**config.mk**
```make
export PLATFORM = asap7
export DESIGN_NAME = divisor_frecuencia_multi
export DESIGN_NICKNAME = d
export VERILOG_FILES = /design/src/rtl/divisor_frecuencia_multi.sv
export SDC_FILE = /design/constraint.sdc
export NUM_CORES = 1
export LEC_CHECK = 0
export BUFFER_PORTS_ARGS = -buffer_cell BUFx2_ASAP7_75t_R
export CORE_ASPECT_RATIO = 1.5
export CORE_UTILIZATION = 30
export CORNER = BC
export DETAILED_ROUTE_END_ITERATION = 12
export PLACE_DENSITY_LB_ADDON = 0.25
export REMOVE_ABC_BUFFERS = 1
export SLEW_MARGIN = 20
export SYNTH_ARGS = -nofsm -noshare
export SYNTH_HDL_FRONTEND = slang
export SYNTH_SLANG_ARGS = --single-unit
```
**constraint.sdc**
```tcl
# times in ps, capacitances in fF
create_clock -name reloj -period 580 [get_ports reloj]
set_clock_uncertainty 5 [all_clocks]
set_input_delay 0 -clock reloj [delete_from_list [all_inputs] [get_ports reloj]]
set_output_delay 0 -clock reloj [all_outputs]
set_load 2 [all_outputs]
```
**src/rtl/divisor_frecuencia_multi.sv**
```systemverilog
// Multi-channel clock-enable generator.
// Each channel divides reloj by its own runtime-programmable divisor. It produces
// a one-cycle tick enable and a 50%-duty square wave whose period is 2*eff cycles.
// Priority on every edge, highest first: reset > sincronizar > write > count.
module divisor_frecuencia_multi #(
   parameter int NCH         = 3,
   parameter int WIDTH       = 17,
   parameter int SELW        = 2,
   parameter int DEFAULT_DIV = 125000
) (
   input  logic             reloj,
   input  logic             reset,
   input  logic [NCH-1:0]   habilitar,
   input  logic             sincronizar,
   input  logic             we,
   input  logic [SELW-1:0]  sel,
   input  logic [WIDTH-1:0] dato,
   output logic [NCH-1:0]   tick,
   output logic [NCH-1:0]   cuadrada
);

   logic [WIDTH-1:0] cnt_q [NCH];
   logic [WIDTH-1:0] cnt_d [NCH];
   logic [WIDTH-1:0] div_q [NCH];
   logic [WIDTH-1:0] div_d [NCH];
   logic [NCH-1:0]   tick_q, tick_d;
   logic [NCH-1:0]   cuadrada_q, cuadrada_d;

   // Per-channel helpers: write address match and terminal count (eff-1)
   logic [NCH-1:0]   wr_hit;
   logic [WIDTH-1:0] last_cnt [NCH];

   // Decode the write target and the terminal count of each channel
   always_comb begin
      for (int i = 0; i < NCH; i++) begin
         // A sel value of NCH or above never matches a channel. The write is then dropped.
         wr_hit[i]   = we && (sel == SELW'(i));
         // Divisors 0 and 1 both mean "divide by one". The terminal count is then 0.
         last_cnt[i] = (div_q[i] <= WIDTH'(1)) ? '0 : div_q[i] - WIDTH'(1);
      end
   end

   // Next-state logic for every channel. Reset is applied in the register block.
   always_comb begin
      for (int i = 0; i < NCH; i++) begin
         // NOTE: every _d gets a hold/idle default before any branch, so no path can infer a latch.
         cnt_d[i]      = cnt_q[i];
         div_d[i]      = div_q[i];
         tick_d[i]     = 1'b0;
         cuadrada_d[i] = cuadrada_q[i];

         if (sincronizar) begin
            // Phase-align all channels. A coincident write still lands in its divisor.
            cnt_d[i]      = '0;
            cuadrada_d[i] = 1'b0;
            if (wr_hit[i]) begin
               div_d[i] = dato;
            end
         end else if (wr_hit[i]) begin
            // A new divisor restarts the period. The square-wave level is kept.
            div_d[i] = dato;
            cnt_d[i] = '0;
         end else if (habilitar[i]) begin
            // The >= compare also recovers a count left above a freshly lowered divisor.
            if (cnt_q[i] >= last_cnt[i]) begin
               cnt_d[i]      = '0;
               tick_d[i]     = 1'b1;
               cuadrada_d[i] = ~cuadrada_q[i];
            end else begin
               cnt_d[i] = cnt_q[i] + WIDTH'(1);
            end
         end
      end
   end

   // State registers with synchronous reset. Divisors return to DEFAULT_DIV.
   always_ff @(posedge reloj) begin
      // NOTE: state is updated with non-blocking assignments only, so every flop samples pre-edge values.
      if (reset) begin
         for (int i = 0; i < NCH; i++) begin
            // NOTE: the divisor array is reset too. It holds live configuration, not bulk data.
            cnt_q[i] <= '0;
            div_q[i] <= WIDTH'(DEFAULT_DIV);
         end
         tick_q     <= '0;
         cuadrada_q <= '0;
      end else begin
         for (int i = 0; i < NCH; i++) begin
            cnt_q[i] <= cnt_d[i];
            div_q[i] <= div_d[i];
         end
         tick_q     <= tick_d;
         cuadrada_q <= cuadrada_d;
      end
   end

   assign tick     = tick_q;
   assign cuadrada = cuadrada_q;

endmodule

```
==> flow_summary.ini, run 1 <==
[run_status]
status = finished clean

[critical_path]
crit_fanout = 17
critPathCaptureType = register
worstPathArrival_ps = 406
path_buf_inv = 0
path_cells = AND4x2, AND3x1, AND2x2, XNOR2x2, OA33x2, OA211x2, AOI221x1, OA211x2, AND3x4
cp_top_family = simple AND/OR/NAND/NOR gates
cpMostUsedCell = OA211x2
slowest_delay_ps = 58
path_class = reg2reg
cp.required_ps = 614
critical_path_depth = 9
critPathSlowestCell = DFFHQNx1
r2r-start = div_q[0][35]
start_kind = register
startpoint = div_q[0][35]
r2r_cells = 9

[route]
post_drt_wl_per_cell_um = 2.18
drc = 0
antenna_left = 0
wl_um = 2510
dr_wl_m4_um = 104
wl_m2_um = 1010
drt_iter0_drc = 246
vias = 8139
top_layer = M5
m3WireLength_um = 1360
dr.pass1.iters = 4
viasPerCell = 7.07

[synthesis]
async_flop_share_pct = 0
avgSynthCellArea_um2 = 0.126
yosysWarnings = 3
ys_seq_area_share_pct = 27.0
ys_ff_latch = 108
syn_inst = 925
synth_cell_types = 50
synth_ff_type = DFFHQNx1
mappedNetlistArea_um2 = 117

[global_routing]
grt_pass1_wl_um = 3970
grt_use_total_pct = 6.57
grt_overflow = 0
grt_pass1_vias = 7699
grt_max_degree = 37

[sta]
finalSetupViolCount = 0
hold_violations = 0
rsz0062_at_grt = no
tightest_slew_ps = 225
drv_slew = 0
fin_crit_ps = 373
slew_headroom_pct = 29.6
max_freq_mhz = 2680
timing.final.crit_share_pct = 64.2
layout_setup_ws_ps = 207
fin_tns_setup_ps = 0

[final_layout]
final_area_um2 = 126
layout_commonest_cell = DFFHQNx1
fin_util_pct = 32.8
drive_above_1_share_pct = 40.1
synthToLayoutAreaGrowth_pct = 8.30
fill_cells = 1850
layout_common_cells = 108 x DFFHQNx1, 97 x BUFx2, 92 x NAND2x1, 66 x AO21x1, 63 x AND3x1
fin_nets = 994
num_antenna_cells = 0

[placement]
hpwlAfterDp_um = 1860
dp_slack_ps = 206
portBuffers = 31
place_area_um2 = 119
place_congestion = 0.539

[min_path]
hold_path.class = in2reg
holdPathStages = 3
min-delay-start = reset

[pwr]
peakVddDrop_v = 0.00231
p_per_area_nw_per_um2 = 4890
total_leakage_power_nw = 84.6

[clock_network]
cts_tree = done
clkTransAtPathRegs_ps = 17
cts_inserted_buffers = 9
cts.repair.resized = 0
h-tree-depth = 3
clockBufferDepth = 2
clkSinkCount = 108
ctsRootBufferMaster = BUFx8
insertion_delay_ps = 47

[die]
ios = 32
row_count = 89
die_x_um = 18.1
initial_core_util_pct = 30.3
die_y_um = 26.2
dieArea_um2 = 473
core_area_um2 = 385

[flow_run]
maxCapViolCount = 0
-- area by class of cell --
| type | instances | area [um^2] | area share [%] |
|---|---|---|---|
| inverters | 61 | 2.68 | 2.12 |
| well taps | 178 | 5.19 | 4.11 |
| repair buffers | 99 | 7.25 | 5.73 |
| clock inverters | 5 | 0.773 | 0.611 |
| multi-input cells | 689 | 76.7 | 60.7 |
| clock buffers | 11 | 2.25 | 1.78 |
| flip-flops and latches | 108 | 31.5 | 24.9 |
-- cell usage after synthesis, drive strengths merged (4+ instances only) --
master	number	area, um^2
XNOR2	51	8.19
AND5	10	2.04
OR2	40	3.50
OA21	21	2.14
DFFHQN	108	31.5
NAND3	9	1.57
AO211	7	1.63
AOI22	4	0.583
OR4	12	1.22
MAJ	5	0.656
AOI21	13	1.52
AO32	5	0.583
OR3	42	3.67
OR5	6	0.700
OAI21	31	3.62
AO221	9	1.31
BUF	67	5.77
OA211	58	6.77
INV	61	2.68
XOR2	17	2.73
AND2	43	3.94
NOR2	13	1.14
AND3	71	7.14
NAND2	93	8.19
AND4	40	4.20
AOI211	7	1.22
AO21	66	5.77
-- worst paths after layout --
| check | slack [ps] | end |
|---|---|---|
| max reg2reg | 207 | cnt_q[0][49] |
| max | 207 | cnt_q[0][49] |
| min | 4 | div_q[0][49] |
| min reg2reg | 45 | cnt_q[0][40] |
-- registers in the layout, summed over array words and instances, names as in the netlist --
signal	count
cnt_q	51
cuadrada	3
tick	3
div_q	51
-- power by group --
| part | internal [mW] | total, mW | switching, mW |
|---|---|---|---|
| Sequential | 0.288 | 0.302 | 0.0139 |
| Combinational | 0.0474 | 0.0884 | 0.0409 |
| Clock | 0.113 | 0.227 | 0.114 |
| Total | 0.448 | 0.617 | 0.169 |
-- per-layer routing --
metal  vias to the layer above  GRT usage [%]
M5                           0           1.52
M3                         215           14.4
M1                        3381              -
M4                          21           1.41
M6                           0              0
M2                        4522           14.3
M7                           -              0
-- through the flow --
step	power [mW]	cells	hold slack (ps)
final	0.617	1151	3.97
after CTS	0.622	1150	1.29
after global placement	0.392	1069	21.4
after floorplan	0.375	858	-3.02
after global routing	0.635	1151	2.42
after detailed placement	0.392	1069	21.7
-- what timing repair did --
item                                   in CTS  in global routing
endpoints found under the hold margin      62                  1
setup buffers                               0                  0
hold buffers                               65                  1
-- tightest hold or removal path: cells and delay by family --
kind                   cells  cell delay [ps]
AO/OA/AOI/OAI              1               21
buffers and inverters      2               39
-- cell families after synthesis --
family	count (synthesis)	share of synthesized area, %
buffers and inverters	128	7.25
xor gates and xnor gates	68	9.36
and+or+nand+nor	380	32.1
DFF	108	27.0
adders and majority gates	5	0.562
AOI/OAI and AO/OA	236	23.7
(Power assumes the default switching activity.)
==> run 2, diff against run 1 <==
Clock period 580 ps to 350 ps, I/O delays scaled along.
==> flow_summary.ini, run 2 (synthesized netlist as in run 1, its figures left out) <==
[run_status]
status = finished clean

[pwr]
peakVddDrop_v = 0.00237
p_clk_share_pct = 33.9
p_switching_mw = 0.277
total_leakage_power_nw = 89.8
p_seq_share_pct = 49.2
intPower_mw = 0.718
switching_share_pct = 27.8
p_per_area_nw_per_um2 = 7630
comb_power_share_pct = 16.8

[final_layout]
fin_nets = 1041
drive_above_1_share_pct = 42.8
synthToLayoutAreaGrowth_pct = 11.8
top_regs = cnt_q x51, div_q x51
layout_commonest_cell = DFFHQNx1
finalNonFillerCells = 1198
num_antenna_cells = 0
layout_common_cells = 108 x DFFHQNx1, 102 x BUFx2, 92 x NAND2x1, 66 x AO21x1, 63 x AND3x1

[clock_network]
insertion_delay_ps = 46
clkTransAtPathRegs_ps = 16
cts_inserted_buffers = 9
ctsRootBufferMaster = BUFx8
h-tree-depth = 3
clkSinkCount = 108
cts.repair.resized = 0
clockBufferDepth = 2
cts_tree = done

[min_path]
hold_path.class = in2reg
min-delay-start = reset
hold_end = div_q[0][31]
holdPathStages = 3

[sta]
tightest_slew_ps = 133
finalSetupViolCount = 0
fin_tns_setup_ps = 0
timing.final.crit_share_pct = 94.6
fin_crit_ps = 331
rsz0062_at_grt = no
slew_headroom_pct = 58.3
max_freq_mhz = 3020
hold_violations = 0
drv_slew = 0

[critical_path]
reg2reg_slack_ps = 19
crit_fanout = 17
worstPathArrival_ps = 364
cp.required_ps = 383
start_kind = register
path_class = reg2reg
critPathCaptureType = register
r2r-start = div_q[0][36]
r2r_cells = 10
rr_endpoint = cnt_q[0][49]

[route]
post_drt_wl_per_cell_um = 2.14
vias = 8443
drc = 0
drt_iter0_drc = 219
wl_um = 2570
dr.pass1.iters = 4
antenna_left = 0
viasPerCell = 7.05

[global_routing]
grt_pass1_vias = 7829
grt_pass1_wl_um = 4030
grt_max_degree = 35
grt_use_total_pct = 6.65
grt_overflow = 0

[flow_run]
maxCapViolCount = 0

[die]
ios = 32
dieArea_um2 = 473
core_area_um2 = 385
die_y_um = 26.2
initial_core_util_pct = 30.3
row_count = 89
die_x_um = 18.1

[placement]
place_congestion = 0.568
hpwlAfterDp_um = 1920
portBuffers = 31
dp_cells = 1113
-- run 2: changes by cell type in the layout (fill, tap and decap cells not counted), sizes merged --
| cell | previous run | this run |
|---|---|---|
| BUF | 110 | 158 |
| INV | 65 | 62 |
| CKINVDC | 1 | 3 |
-- run 2: how the worst max path moves through the flow --
stage	from	depth (start not counted)	end
4_1_cts	div_q[0][4]	10	cnt_q[0][8]
2_1_floorplan	div_q[0][35]	9	cnt_q[0][43]
5_1_grt	div_q[0][36]	10	cnt_q[0][49]
3_3_place_gp	div_q[0][36]	10	cnt_q[0][49]
3_5_place_dp	div_q[0][36]	10	cnt_q[0][49]
6_report	div_q[0][36]	10	cnt_q[0][49]
-- run 2: through the flow --
| step | power [mW] | setup WS [ps] | area [um^2] | hold WS, ps | util [%] |
|---|---|---|---|---|---|
| final | 0.995 | 19.0 | 130 | 1.90 | 33.9 |
| after global routing | 1.02 | 7.61 | 130 | 2.53 | 33.9 |
| after CTS | 1.00 | 22.5 | 130 | 0.436 | 33.9 |
| after detailed placement | 0.659 | 18.0 | 122 | 22.3 | 31.8 |
| after global placement | 0.659 | 18.7 | 122 | 22.3 | 31.8 |
| after floorplan | 0.621 | -5.45 | 111 | -3.02 | - |
-- run 2: what timing repair did --
action,CTS,global route
setup buffers,0,0
endpoints found under the hold margin,69,0
hold buffers,69,0
-- run 2: worst max-delay path, stage by stage, from the launching register on --
cell and delay (ps):
DFFHQNx1 52, AND4x2 41, BUFx3 24, NAND3x2 13
AO32x1 24, AND3x1 13, OA33x2 27, OA211x2 29
AOI221x1 14, OA211x2 46, AND3x4 28
-- run 2: layout make-up --
type                       instances  area (um^2)
multi-input combinational        689         76.7
timing repair buffer             146         11.3
clock inverter                     4         1.08
clock buffer                      12         1.95
sequential                       108         31.5
fill                            1910          255
tap                              178         5.19
inverter                          61         2.68
-- run 2: power by group through the flow --
stage	clock network (mW)	registers [mW]	logic, mW
final	0.337	0.490	0.168
after global routing	0.355	0.490	0.176
after CTS	0.345	0.490	0.168
after detailed placement	0	0.507	0.152
after global placement	0	0.507	0.152
after floorplan	0	0.514	0.108
-- run 2: routing by layer --
metal / vias up / share of wire (%) / GRT usage (%) / routed length (um)
M2: 4713 / 41 / 14.5 / 1050
M5: 0 / 1.5 / 1.50 / 38
M7: - / 0 / 0 / 0
M3: 233 / 54 / 14.7 / 1390
M4: 21 / 3.7 / 1.16 / 96
M6: 0 / 0 / 0 / 0
M1: 3476 / - / - / -
==> run 3, diff against run 2 <==
Clock period 350 ps to 320 ps, I/O delays scaled along.
==> flow_summary.ini, run 3 (synthesized netlist as in run 1, its figures left out) <==
[die]
initial_core_util_pct = 30.3
ios = 32
die_x_um = 18.1
die_y_um = 26.2
core_area_um2 = 385
row_count = 89
dieArea_um2 = 473

[critical_path]
start_kind = register
slowest_delay_ps = 47
cp_top_family = simple AND/OR/NAND/NOR gates
crit_fanout = 17
worstPathArrival_ps = 355
path_cells = AND4x2, BUFx3, AND4x2, XNOR2x2, AO21x1, MAJx2, OA31x2, OR2x2, OA211x2, BUFx6f, AND3x4
cp.required_ps = 360
path_class = reg2reg
path_buf_inv = 2
cpMostUsedCell = AND4x2
critPathCaptureType = register
critPathSlowestCell = DFFHQNx1

[route]
wl_um = 2610
drc = 0
post_drt_wl_per_cell_um = 2.11
antenna_left = 0
viasPerCell = 6.98
vias = 8651
drt_iter0_drc = 193
dr.pass1.iters = 4

[final_layout]
layout_common_cells = 108 x DFFHQNx1, 101 x BUFx2, 92 x NAND2x1, 83 x BUFx3, 66 x AO21x1
synthToLayoutAreaGrowth_pct = 15.0
top_regs = cnt_q x51, div_q x51
fin_nets = 1083
drive_above_1_share_pct = 45.1
fin_util_pct = 34.8
multiInputGateArea_um2 = 76.7
num_antenna_cells = 0
regArea_um2 = 31.5
fill_cells = 1836
layout_commonest_cell = DFFHQNx1

[clock_network]
clockBufferDepth = 2
cts.repair.resized = 0
cts_tree = done
ctsRootBufferMaster = BUFx8
cts_inserted_buffers = 9
h-tree-depth = 3
clkTransAtPathRegs_ps = 17
clkSinkCount = 108
insertion_delay_ps = 46

[sta]
hold_ws_ps = 3.58
layout_setup_ws_ps = 5.48
drv_slew = 0
slew_headroom_pct = 58.3
fin_tns_setup_ps = 0
timing.final.crit_share_pct = 98.3
rsz0062_at_grt = no
fin_crit_ps = 315
max_freq_mhz = 3180
hold_violations = 0
tightest_slew_ps = 133
finalSetupViolCount = 0

[pwr]
comb_power_share_pct = 17.6
p_switching_mw = 0.305
peakVddDrop_v = 0.00324
p_per_area_nw_per_um2 = 8330
power_mw = 1.12
total_leakage_power_nw = 95.6
p_seq_share_pct = 47.7
p_clk_share_pct = 34.7
switching_share_pct = 27.3
intPower_mw = 0.812

[run_status]
status = finished clean

[placement]
portBuffers = 31
place_congestion = 0.556
hpwlAfterDp_um = 1990
dp_slack_ps = -5.94

[global_routing]
grt_pass1_wl_um = 4100
grt_max_degree = 33
grt_pass1_vias = 8165
grt_use_total_pct = 6.81
grt_overflow = 0

[flow_run]
maxCapViolCount = 0

[min_path]
hold_path.class = in2reg
-- run 3: cell types whose count changed in the layout (fill, tap and decap cells not counted) --
cell / delta
BUFx12: -1
BUFx3: +37
BUFx6f: +4
INVx6: -1
INVx5: +2
BUFx24: +1
CKINVDCx5p33: -3
BUFx4f: +1
BUFx2: -1
INVx3: +2
CKINVDCx6p67: +1
-- run 3: path summary, 6_finish.rpt --
path,startpoint,endpoint,slack (ps),depth (start not counted)
setup reg to reg,div_q[0][35],cnt_q[0][43],5,11
hold / removal,habilitar[1],cuadrada[1],4,6
hold reg to reg,cnt_q[0][40],cnt_q[0][40],45,2
setup / recovery,div_q[0][35],cnt_q[0][43],5,11
-- run 3: metrics by stage --
stage               cell area (um^2)  instances
floorplan                        111        858
global placement                 126       1153
detailed placement               126       1153
CTS                              134       1240
global route                     134       1240
finish                           134       1240
-- run 3: layout make-up --
cell class | instances | area share (%)
clock inverters | 5 | 0.522
well taps | 178 | 3.87
multi-input cells | 689 | 57.2
inverters | 61 | 2.00
repair buffers | 188 | 11.3
clock buffers | 11 | 1.59
flip-flops and latches | 108 | 23.5
-- run 3: metal layers --
layer  track usage (%)  routed length [um]
M7                   0                   0
M6                   0                   0
M5                1.89                  45
M4               0.899                 116
M3                15.1                1410
M2                14.8                1040
-- run 3: what timing repair did --
action                                  in CTS  in global routing
hold buffers                                70                  0
endpoints found under the setup margin       7                  0
setup buffers                                1                  0
endpoints found under the hold margin       63                  0
-- run 3: power by group through the flow --
stage,Combinational [mW],Sequential (mW),Clock (mW)
CTS,0.197,0.533,0.395
detailed placement,0.177,0.551,0
global placement,0.177,0.551,0
global route,0.205,0.533,0.409
floorplan,0.118,0.562,0
finish,0.196,0.533,0.388
-- run 3: worst min-delay path, delay by kind of cell --
family	cells	cell delay [ps]
AOI/OAI and AO/OA	2	19
buffers and inverters	2	25
and+or+nand+nor	2	19
